$ cat config.mk
export PLATFORM = ihp-sg13g2
export DESIGN_NAME = druaga_vid_timing
export DESIGN_NICKNAME = d
export VERILOG_FILES = /design/src/rtl/druaga_vid_pkg.sv /design/src/rtl/druaga_vid_delay.sv /design/src/rtl/druaga_vid_timing.sv
export SDC_FILE = /design/constraint.sdc
export NUM_CORES = 1
export LEC_CHECK = 0
export BUFFER_PORTS_ARGS = -buffer_cell sg13g2_buf_4
export CAP_MARGIN = 20
export CORE_UTILIZATION = 45
export CTS_CLUSTER_DIAMETER = 60
export CTS_CLUSTER_SIZE = 8
export DETAILED_ROUTE_END_ITERATION = 8
export HOLD_SLACK_MARGIN = 0.1
export PLACE_DENSITY = 0.77
export SKIP_CTS_REPAIR_TIMING = 1
export SLEW_MARGIN = 20
export SYNTH_ARGS = -nofsm -noshare
export SYNTH_HDL_FRONTEND = slang
export SYNTH_SLANG_ARGS = --single-unit
$ cat constraint.sdc
create_clock -name MCLK -period 2.36 [get_ports MCLK]
set_input_delay 0.118 -clock MCLK [delete_from_list [all_inputs] [get_ports MCLK]]
set_output_delay 0.118 -clock MCLK [all_outputs]
set_load 0.1 [all_outputs]
$ cat src/rtl/druaga_vid_pkg.sv
// druaga_vid_pkg: default raster timing and colour expansion helpers for the Druaga video path.
package druaga_vid_pkg;
  localparam int DEF_H_TOTAL  = 384;
  localparam int DEF_H_ACTIVE = 288;
  localparam int DEF_HS_START = 304;
  localparam int DEF_HS_WIDTH = 32;
  localparam int DEF_V_TOTAL  = 264;
  localparam int DEF_V_ACTIVE = 224;
  localparam int DEF_VS_START = 240;
  localparam int DEF_VS_WIDTH = 3;
  localparam int DEF_PIPE_DLY = 2;

  function automatic logic [7:0] expand3to8(input logic [2:0] c);
    return {c, c, c[2:1]};
  endfunction

  function automatic logic [7:0] expand2to8(input logic [1:0] c);
    return {4{c}};
  endfunction
endpackage

$ cat src/rtl/druaga_vid_delay.sv
// druaga_vid_delay: W-bit, D-stage shift register with clock enable and async reset load value.
module druaga_vid_delay #(
  parameter int W = 4,
  parameter int D = 2,
  parameter logic [W-1:0] INIT = '0
) (
  input  logic         MCLK,
  input  logic         RESET,
  input  logic         ce,
  input  logic [W-1:0] d,
  output logic [W-1:0] q
);
  logic [D-1:0][W-1:0] sr;

  always_ff @(posedge MCLK or posedge RESET) begin
    if (RESET) begin
      sr <= {D{INIT}};
    end else if (ce) begin
      sr[0] <= d;
      for (int i = 1; i < D; i++) sr[i] <= sr[i-1];
    end
  end

  assign q = sr[D-1];
endmodule

$ cat src/rtl/druaga_vid_timing.sv
// druaga_vid_timing: pixel enable, raster counters and registered RGB/sync/blank output stage.
// Optional screen flip of PH/PV is built when DRUAGA_FLIP_EN is defined.
module druaga_vid_timing
  import druaga_vid_pkg::*;
#(
  parameter int H_TOTAL  = DEF_H_TOTAL,
  parameter int H_ACTIVE = DEF_H_ACTIVE,
  parameter int HS_START = DEF_HS_START,
  parameter int HS_WIDTH = DEF_HS_WIDTH,
  parameter int V_TOTAL  = DEF_V_TOTAL,
  parameter int V_ACTIVE = DEF_V_ACTIVE,
  parameter int VS_START = DEF_VS_START,
  parameter int VS_WIDTH = DEF_VS_WIDTH,
  parameter int PIPE_DLY = DEF_PIPE_DLY
) (
  input  logic       MCLK,
  input  logic       RESET,
  input  logic       FLIP,
  input  logic [7:0] POUT,
  output logic       CE_PIX,
  output logic [8:0] PH,
  output logic [8:0] PV,
  output logic [7:0] R,
  output logic [7:0] G,
  output logic [7:0] B,
  output logic       HSYNC,
  output logic       VSYNC,
  output logic       HBLANK,
  output logic       VBLANK
);
  localparam logic [8:0] HT1 = 9'(H_TOTAL - 1);
  localparam logic [8:0] HA  = 9'(H_ACTIVE);
  localparam logic [8:0] HSS = 9'(HS_START);
  localparam logic [8:0] HSE = 9'(HS_START + HS_WIDTH);
  localparam logic [8:0] VT1 = 9'(V_TOTAL - 1);
  localparam logic [8:0] VA  = 9'(V_ACTIVE);
  localparam logic [8:0] VSS = 9'(VS_START);
  localparam logic [8:0] VSE = 9'(VS_START + VS_WIDTH);

  logic [2:0] div;
  logic [8:0] hcnt, vcnt, h_next, v_next, ph_next, pv_next;
  logic       h_wrap, v_wrap, hb, vb, hs, vs, blank;
  logic [3:0] dly;

  always_ff @(posedge MCLK or posedge RESET) begin
    if (RESET) begin
      div    <= '0;
      CE_PIX <= 1'b0;
    end else begin
      div    <= div + 3'd1;
      CE_PIX <= div == 3'd7;
    end
  end

  always_comb begin
    h_wrap = hcnt == HT1;
    v_wrap = vcnt == VT1;
    h_next = h_wrap ? '0 : hcnt + 9'd1;
    v_next = h_wrap ? (v_wrap ? '0 : vcnt + 9'd1) : vcnt;
    hb     = hcnt >= HA;
    vb     = vcnt >= VA;
    hs     = hcnt >= HSS && hcnt < HSE;
    vs     = vcnt >= VSS && vcnt < VSE;
  end

`ifdef DRUAGA_FLIP_EN
  logic flip_q, flip_n;
  // Flip is only sampled on the frame wrap so a frame is never rendered half-flipped.
  assign flip_n  = (h_wrap && v_wrap) ? FLIP : flip_q;
  assign ph_next = (flip_n && h_next < HA) ? HA - 9'd1 - h_next : h_next;
  assign pv_next = (flip_n && v_next < VA) ? VA - 9'd1 - v_next : v_next;

  always_ff @(posedge MCLK or posedge RESET) begin
    if (RESET) flip_q <= 1'b0;
    else if (CE_PIX) flip_q <= flip_n;
  end
`else
  logic unused_flip;
  assign unused_flip = FLIP;
  assign ph_next     = h_next;
  assign pv_next     = v_next;
`endif

  always_ff @(posedge MCLK or posedge RESET) begin
    if (RESET) begin
      hcnt <= '0;
      vcnt <= '0;
      PH   <= '0;
      PV   <= '0;
    end else if (CE_PIX) begin
      hcnt <= h_next;
      vcnt <= v_next;
      PH   <= ph_next;
      PV   <= pv_next;
    end
  end

  druaga_vid_delay #(.W(4), .D(PIPE_DLY), .INIT(4'b1100)) u_dly (
    .MCLK  (MCLK),
    .RESET (RESET),
    .ce    (CE_PIX),
    .d     ({hb, vb, hs, vs}),
    .q     (dly)
  );

  assign blank = dly[3] | dly[2];

  // Final register aligns sync/blank with the colour sampled from POUT on the same edge.
  always_ff @(posedge MCLK or posedge RESET) begin
    if (RESET) begin
      R <= '0;
      G <= '0;
      B <= '0;
      {HBLANK, VBLANK, HSYNC, VSYNC} <= 4'b1100;
    end else if (CE_PIX) begin
      R <= blank ? '0 : expand3to8(POUT[7:5]);
      G <= blank ? '0 : expand3to8(POUT[4:2]);
      B <= blank ? '0 : expand2to8(POUT[1:0]);
      {HBLANK, VBLANK, HSYNC, VSYNC} <= dly;
    end
  end
endmodule

==> results of run 1 <==
## report_power, final
| part | switching [mW] | internal [mW] | total, mW |
|---|---|---|---|
| combinational | 0.0899 | 0.0370 | 0.127 |
| sequential | 0.00471 | 0.941 | 0.945 |
| clock | 0.158 | 0.147 | 0.306 |
## final cells by class
type / instances / share of cell area, %
multi-input combinational: 94 / 24.22
clock inverter: 6 / 0.7466
clock buffer: 9 / 2.986
inverter: 13 / 1.618
sequential: 42 / 47.03
timing repair buffer: 75 / 23.39
## cell families (layout without fill, tap and decap cells)
logic type	Yosys count	after routing	share of synthesized area [%]
AND/OR/NAND/NOR	51	51	14.00
flip-flops	42	42	61.30
buffers and inverters	34	103	7.135
XOR/XNOR	17	17	7.352
AO/OA/AOI/OAI	15	15	4.268
multiplexers	11	11	5.946
## through the flow
| stage | power (mW) | area [um^2] | setup WS [ns] |
|---|---|---|---|
| final | 1.378 | 4375 | 0.9535 |
| after detailed placement | 1.076 | 4081 | 0.9517 |
| after global placement | 1.074 | 4081 | 0.9672 |
| after global routing | 1.417 | 4375 | 0.8772 |
| after CTS | 1.379 | 4244 | 0.9422 |
| after floorplan | 1.041 | 3357 | 0.7663 |
## worst paths after layout
check,cells past startpoint,end,slack [ns]
max,4,vcnt[7],0.95
min,2,u_dly.q[0],0.19
max reg2reg,4,vcnt[7],0.95
min reg2reg,1,div[2],0.29
max in group asynchronous,4,G[5],1.69
min in group MCLK,1,div[2],0.29
## synthesized netlist by cell type (all sizes together)
cell,count,area (um^2)
nand4,3,32.66
xnor2,13,188.7
and2,2,18.14
nor4,3,43.55
and4,1,14.52
nand3,14,127.0
xor2,4,58.06
and3,3,38.10
nand2,9,65.32
buf,21,168.7
o21ai,10,90.72
nor2,8,58.06
dfrbpq,42,2058
nor2b,5,45.36
a21o,1,12.70
inv,13,70.76
nor3,1,9.072
a22oi,2,21.70
a21oi,2,18.14
nand2b,2,18.14
mux2,11,199.6
## metal layers
layer	GRT usage [%]	up-vias	part of all wire, %
Metal2	15.09	562	57
Metal3	8.062	6	42
Metal1	-	716	-
Metal5	0	-	0
Metal4	0	0	0.46
## worst max-delay path: cells and delay by family (launching register included)
family | cells | cell delay [ns]
DFF | 1 | 0.25
xor gates and xnor gates | 1 | 0.12
and+or+nand+nor | 3 | 0.92
## registers in the layout, summed over array words and instances, names as in the netlist
register,cells
HSYNC,1
hcnt,9
CE_PIX,1
vcnt,9
VBLANK,1
div,3
B,2
u_dly.sr,4
G,3
u_dly.q,4
HBLANK,1
R,3
VSYNC,1
==> reports/results.txt, run 1 <==
largest net degree at the start of global routing: 9
Power Density: 315.0 mW/mm^2
achievable frequency: 711.0 MHz
Netlist cell types: 23
Std-Cell Rows: 22
Seq/Total Area, Yosys: 61.30%
crit-path cells: nand4_1 > nor4_2 > nand4_1 > xnor2_1
Clk pin slew, worst setup/hold paths: 0.04 ns
VDD IR max: 2.249 mV
commonest non-fill, non-tap cell in the layout: buf_4
PortBufs: 56
drt drc: 0
placed cell count: 216
Layout Cells excl Fill: 239
Die Ht: 121.4 um
most frequent cell on the critical path: nand4_1
Sequential cell area: 0.002058 mm^2
final clock skew: 0.003158 ns
Critical Path End Type: flip-flop
Largest stage delay, worst path: 0.40 ns
arrival time worst endpoint: 1.52 ns
status: finished clean
die area: 0.01473 mm^2
endpoints failing setup: 0
area of the core: 0.007145 mm^2
DRT Metal2 WL: 3269 um
n_diodes: 0
Tapcells: 0
hold slack final: 0.1904 ns
max-fanout violation count: 0
antenna-violating nets left: 0
Max Cap Viol: 0
H-tree Lvls: 3
Post-layout nets: 246
fin crit period: 1.407 ns
Setup CP Type: reg -> reg
initial antenna violation count: 0
hold crit path type: in -> async
Fin. Hold Viols: 0
Metal3 WL: 2393 um
synthesized netlist cell count: 170
drt pass-1 iters: 4
first-pass GRT wire length: 8812 um
Worst Setup Start Kind: flip-flop
setup TNS: 0 ns
vias in the first global route: 1324
RSZ-0062 raised after global routing: false
Final Max Slew Viols: 0
Clk Latency, worst-skew pair: 0.23 ns
grt ovf: 0
area of the multi-input gates: 0.001060 mm^2
CTS root buf: buf_4
TritonCTS clock tree: built
via count: 1284
Starting Density: 46.98%
most frequent cells in the layout: buf_4 (65), dfrbpq_1 (42), inv_1 (19), nand3_1 (14), xnor2_1 (13)
DPL Wire Length: 4409 um
critical path's slowest cell: nor4_2
chip width: 121.4 um
syn_nets: 181
Yosys reg bits: 42
Total Routed Length: 5689 um
crit share post-route: 59.60%
Fillers: 359
vias per cell: 5.372
total CTS buffers: 9
Detailed Route Iter0 Violations: 52
CTS sink count: 42
Slew @ Worst Pin: 0.3657 ns
Syn Std Cell Area: 0.003357 mm^2
Avg Inst Size Synth: 19.74 um^2
fraction of layout cells with a size suffix above 1: 27.62%
LEAKAGE: 205.1 nW
relative slew slack: 85.41%
Crit path required time: 2.47 ns
Crit Path Max Fanout: 7
IO Pins: 58
Routed WL per cell: 23.80 um
Ys Warns: 1
Metal4 WL: 26 um
crit path from: CE_PIX
Total Routing Usage GR: 5.578%
Area Growth Syn to Fin: 30.32%
reg2reg start: CE_PIX
Clock Path Buffers: 2
Final Wtd Congestion: 0.4806
Final Util: 61.22%
No activity file was read; power rests on OpenSTA's default activity.
==> run 2: changes to the inputs <==
--- a/config.mk
+++ b/config.mk
@@ -5,6 +5,7 @@
 export SDC_FILE = /design/constraint.sdc
 export NUM_CORES = 1
 export LEC_CHECK = 0
+export ABC_AREA = 1
 export BUFFER_PORTS_ARGS = -buffer_cell sg13g2_buf_4
 export CAP_MARGIN = 20
 export CORE_UTILIZATION = 45
@@ -12,7 +13,7 @@
 export CTS_CLUSTER_SIZE = 8
 export DETAILED_ROUTE_END_ITERATION = 8
 export HOLD_SLACK_MARGIN = 0.1
-export PLACE_DENSITY = 0.77
+export PLACE_DENSITY = 0.76
 export SKIP_CTS_REPAIR_TIMING = 1
 export SLEW_MARGIN = 20
 export SYNTH_ARGS = -nofsm -noshare
==> constraint.sdc (replaced) <==
create_clock -name MCLK -period 1.4 [get_ports MCLK]
set_input_delay 0.07 -clock MCLK [delete_from_list [all_inputs] [get_ports MCLK]]
set_output_delay 0.07 -clock MCLK [all_outputs]
set_load 0.1 [all_outputs]
==> run 2 against run 1 <==
Sequential power up 68%. Critical endpoint is now hcnt[8]. Global-route usage up 0.29 points. Area after synthesis up 6.9%. Register-to-register slack worse by 0.60 ns. Flip-flop and latch count unchanged. Power up 68%. Count of clock-buffer cells in the layout unchanged. Final cell count up 20%.
==> reports/results.txt, run 2 <==
max-fanout violation count: 0
WP depth: 5
post-synth top area share: 57.33%
final instance area: 0.004629 mm^2
Syn Std Cell Area: 0.003589 mm^2
Starting Density: 46.49%
crit path from: CE_PIX
Power Density: 501.4 mW/mm^2
most frequent cell after synthesis: dfrbpq_1
area leader, netlist: dfrbpq_1
synthesized netlist cell count: 211
via count: 1521
Final Wtd Congestion: 0.4881
reg2reg start: CE_PIX
relative slew slack: 89.97%
Final Max Slew Viols: 0
Die Ht: 124.3 um
Final Util: 59.95%
antenna-violating nets left: 0
crit-path cells: buf_1 > nand2_2 > nor2_2 > nand3b_1 > o21ai_1
Std-Cell Rows: 23
initial antenna violation count: 0
Routed WL per cell: 22.47 um
Ys Warns: 1
final clock skew: 0.001970 ns
fraction of layout cells with a size suffix above 1: 27.62%
first-pass GRT wire length: 10060 um
Slew @ Worst Pin: 0.2516 ns
drt drc: 0
Fin. Hold Viols: 0
arrival time worst endpoint: 1.14 ns
Post-synth top cells: dfrbpq_1 (42), nand2_1 (36), inv_1 (25)
n_diodes: 0
Worst Setup Start Kind: flip-flop
Metal3 Use GR: 9.355%
largest net degree at the start of global routing: 9
Crit Path Max Fanout: 8
Most Used Layer, Global Route: Metal2
hold slack final: 0.2437 ns
CP Buf/Inv Count: 1
endpoints failing setup: 0
Reg-to-Reg End: hcnt[8]
fin crit period: 1.048 ns
achievable frequency: 954.5 MHz
vias per cell: 5.318
CP top delay family: simple AND/OR/NAND/NOR gates
Critical Path End Type: flip-flop
DPL Wire Length: 4949 um
TritonCTS clock tree: built
most frequent cells in the layout: buf_4 (65), dfrbpq_1 (42), nand2_1 (36), inv_1 (31), o21ai_1 (18)
H-tree Lvls: 3
Crit path required time: 1.50 ns
Fillers: 400
length in cells of the worst reg-to-reg path: 5
CP endpoint: hcnt[8]
Largest stage delay, worst path: 0.28 ns
vias in the first global route: 1516
Clk pin slew, worst setup/hold paths: 0.04 ns
Clock Path Buffers: 2
Yosys reg bits: 42
Total Routing Usage GR: 5.872%
commonest non-fill, non-tap cell in the layout: buf_4
Seq/Total Area, Yosys: 57.33%
Netlist cell types: 25
LEAKAGE: 227.1 nW
Total Routed Length: 6426 um
die area: 0.01545 mm^2
Setup CP Type: reg -> reg
VDD IR max: 3.201 mV
Area Growth Syn to Fin: 28.97%
grt Metal2 use: 14.54%
Detailed Route Iter0 Violations: 103
Post-layout nets: 293
CTS sink count: 42
Clk Latency, worst-skew pair: 0.22 ns
setup TNS: 0 ns
RSZ-0062 raised after global routing: false
Main synth FF type: dfrbpq_1
CTS root buf: buf_4
Post-DP Area: 0.004335 mm^2
hold crit path type: in -> async
Synth area leaders: dfrbpq_1 (57%), nand2_1 (7.3%), o21ai_1 (4.6%)
Metal4 GRT Util: 0.2744%
worst reg-to-reg setup slack: 0.35 ns
crit share post-route: 74.83%
critical path's slowest cell: dfrbpq_1
IO Pins: 58
Max Cap Viol: 0
Regs by FF count: hcnt x9, vcnt x9
drt pass-1 iters: 4
PortBufs: 56
chip width: 124.3 um
syn_nets: 222
Tapcells: 0
grt ovf: 0
status: finished clean
Avg Inst Size Synth: 17.01 um^2
total CTS buffers: 9
area of the core: 0.007720 mm^2
-- run 2: kinds of logic after synthesis --
kind of cell / count (synthesis) / share of synthesized area, %
and+or+nand+nor: 80 / 19.16
buffers and inverters: 48 / 9.909
DFF: 42 / 57.33
AOI/OAI and AO/OA: 23 / 5.915
xor gates and xnor gates: 14 / 5.662
muxes: 4 / 2.022
-- run 2: worst register-to-register path, stage delays in order (launching register included) --
cell and delay (ns):
dfrbpq_1 0.28, buf_1 0.15, nand2_2 0.07, nor2_2 0.17
nand3b_1 0.15, o21ai_1 0.10
-- run 2: worst min-delay path by stage --
stage | end | slack [ns] | startpoint
floorplan | B[5] | 0.17 | POUT[1]
global placement | R[5] | 0.23 | POUT[5]
detailed placement | G[5] | 0.24 | POUT[2]
CTS | G[5] | 0.0009 | POUT[2]
global route | vcnt[6] | 0.25 | RESET
finish | vcnt[6] | 0.24 | RESET
-- run 2: metrics by stage --
| stage | std cells | total power, mW | worst slack (ns) |
|---|---|---|---|
| after CTS | 278 | 2.328 | 0.3231 |
| after detailed placement | 263 | 1.814 | 0.3594 |
| after global placement | 263 | 1.811 | 0.3860 |
| after floorplan | 211 | 1.755 | 0.1592 |
| after global routing | 286 | 2.397 | 0.2398 |
| final | 286 | 2.321 | 0.3524 |
-- run 2: metal layers --
layer | up-vias | wire (um)
Metal2 | 672 | 3376
Metal5 | - | 0
Metal1 | 835 | -
Metal4 | 0 | 106
Metal3 | 14 | 2943
-- run 2: where the power goes --
group | internal [mW] | switching [mW]
registers | 1.59 | 0.00789
logic | 0.0632 | 0.152
clock network | 0.249 | 0.263
total | 1.90 | 0.423
-- run 2: final cells by class --
cell class	instances	area [um^2]	area share, %
multi-input combinational	121	1176	25.40
inverter	29	179.6	3.881
clock inverter	6	32.66	0.7056
clock buffer	9	130.6	2.822
sequential	42	2058	44.45
timing repair buffer	79	1052	22.74
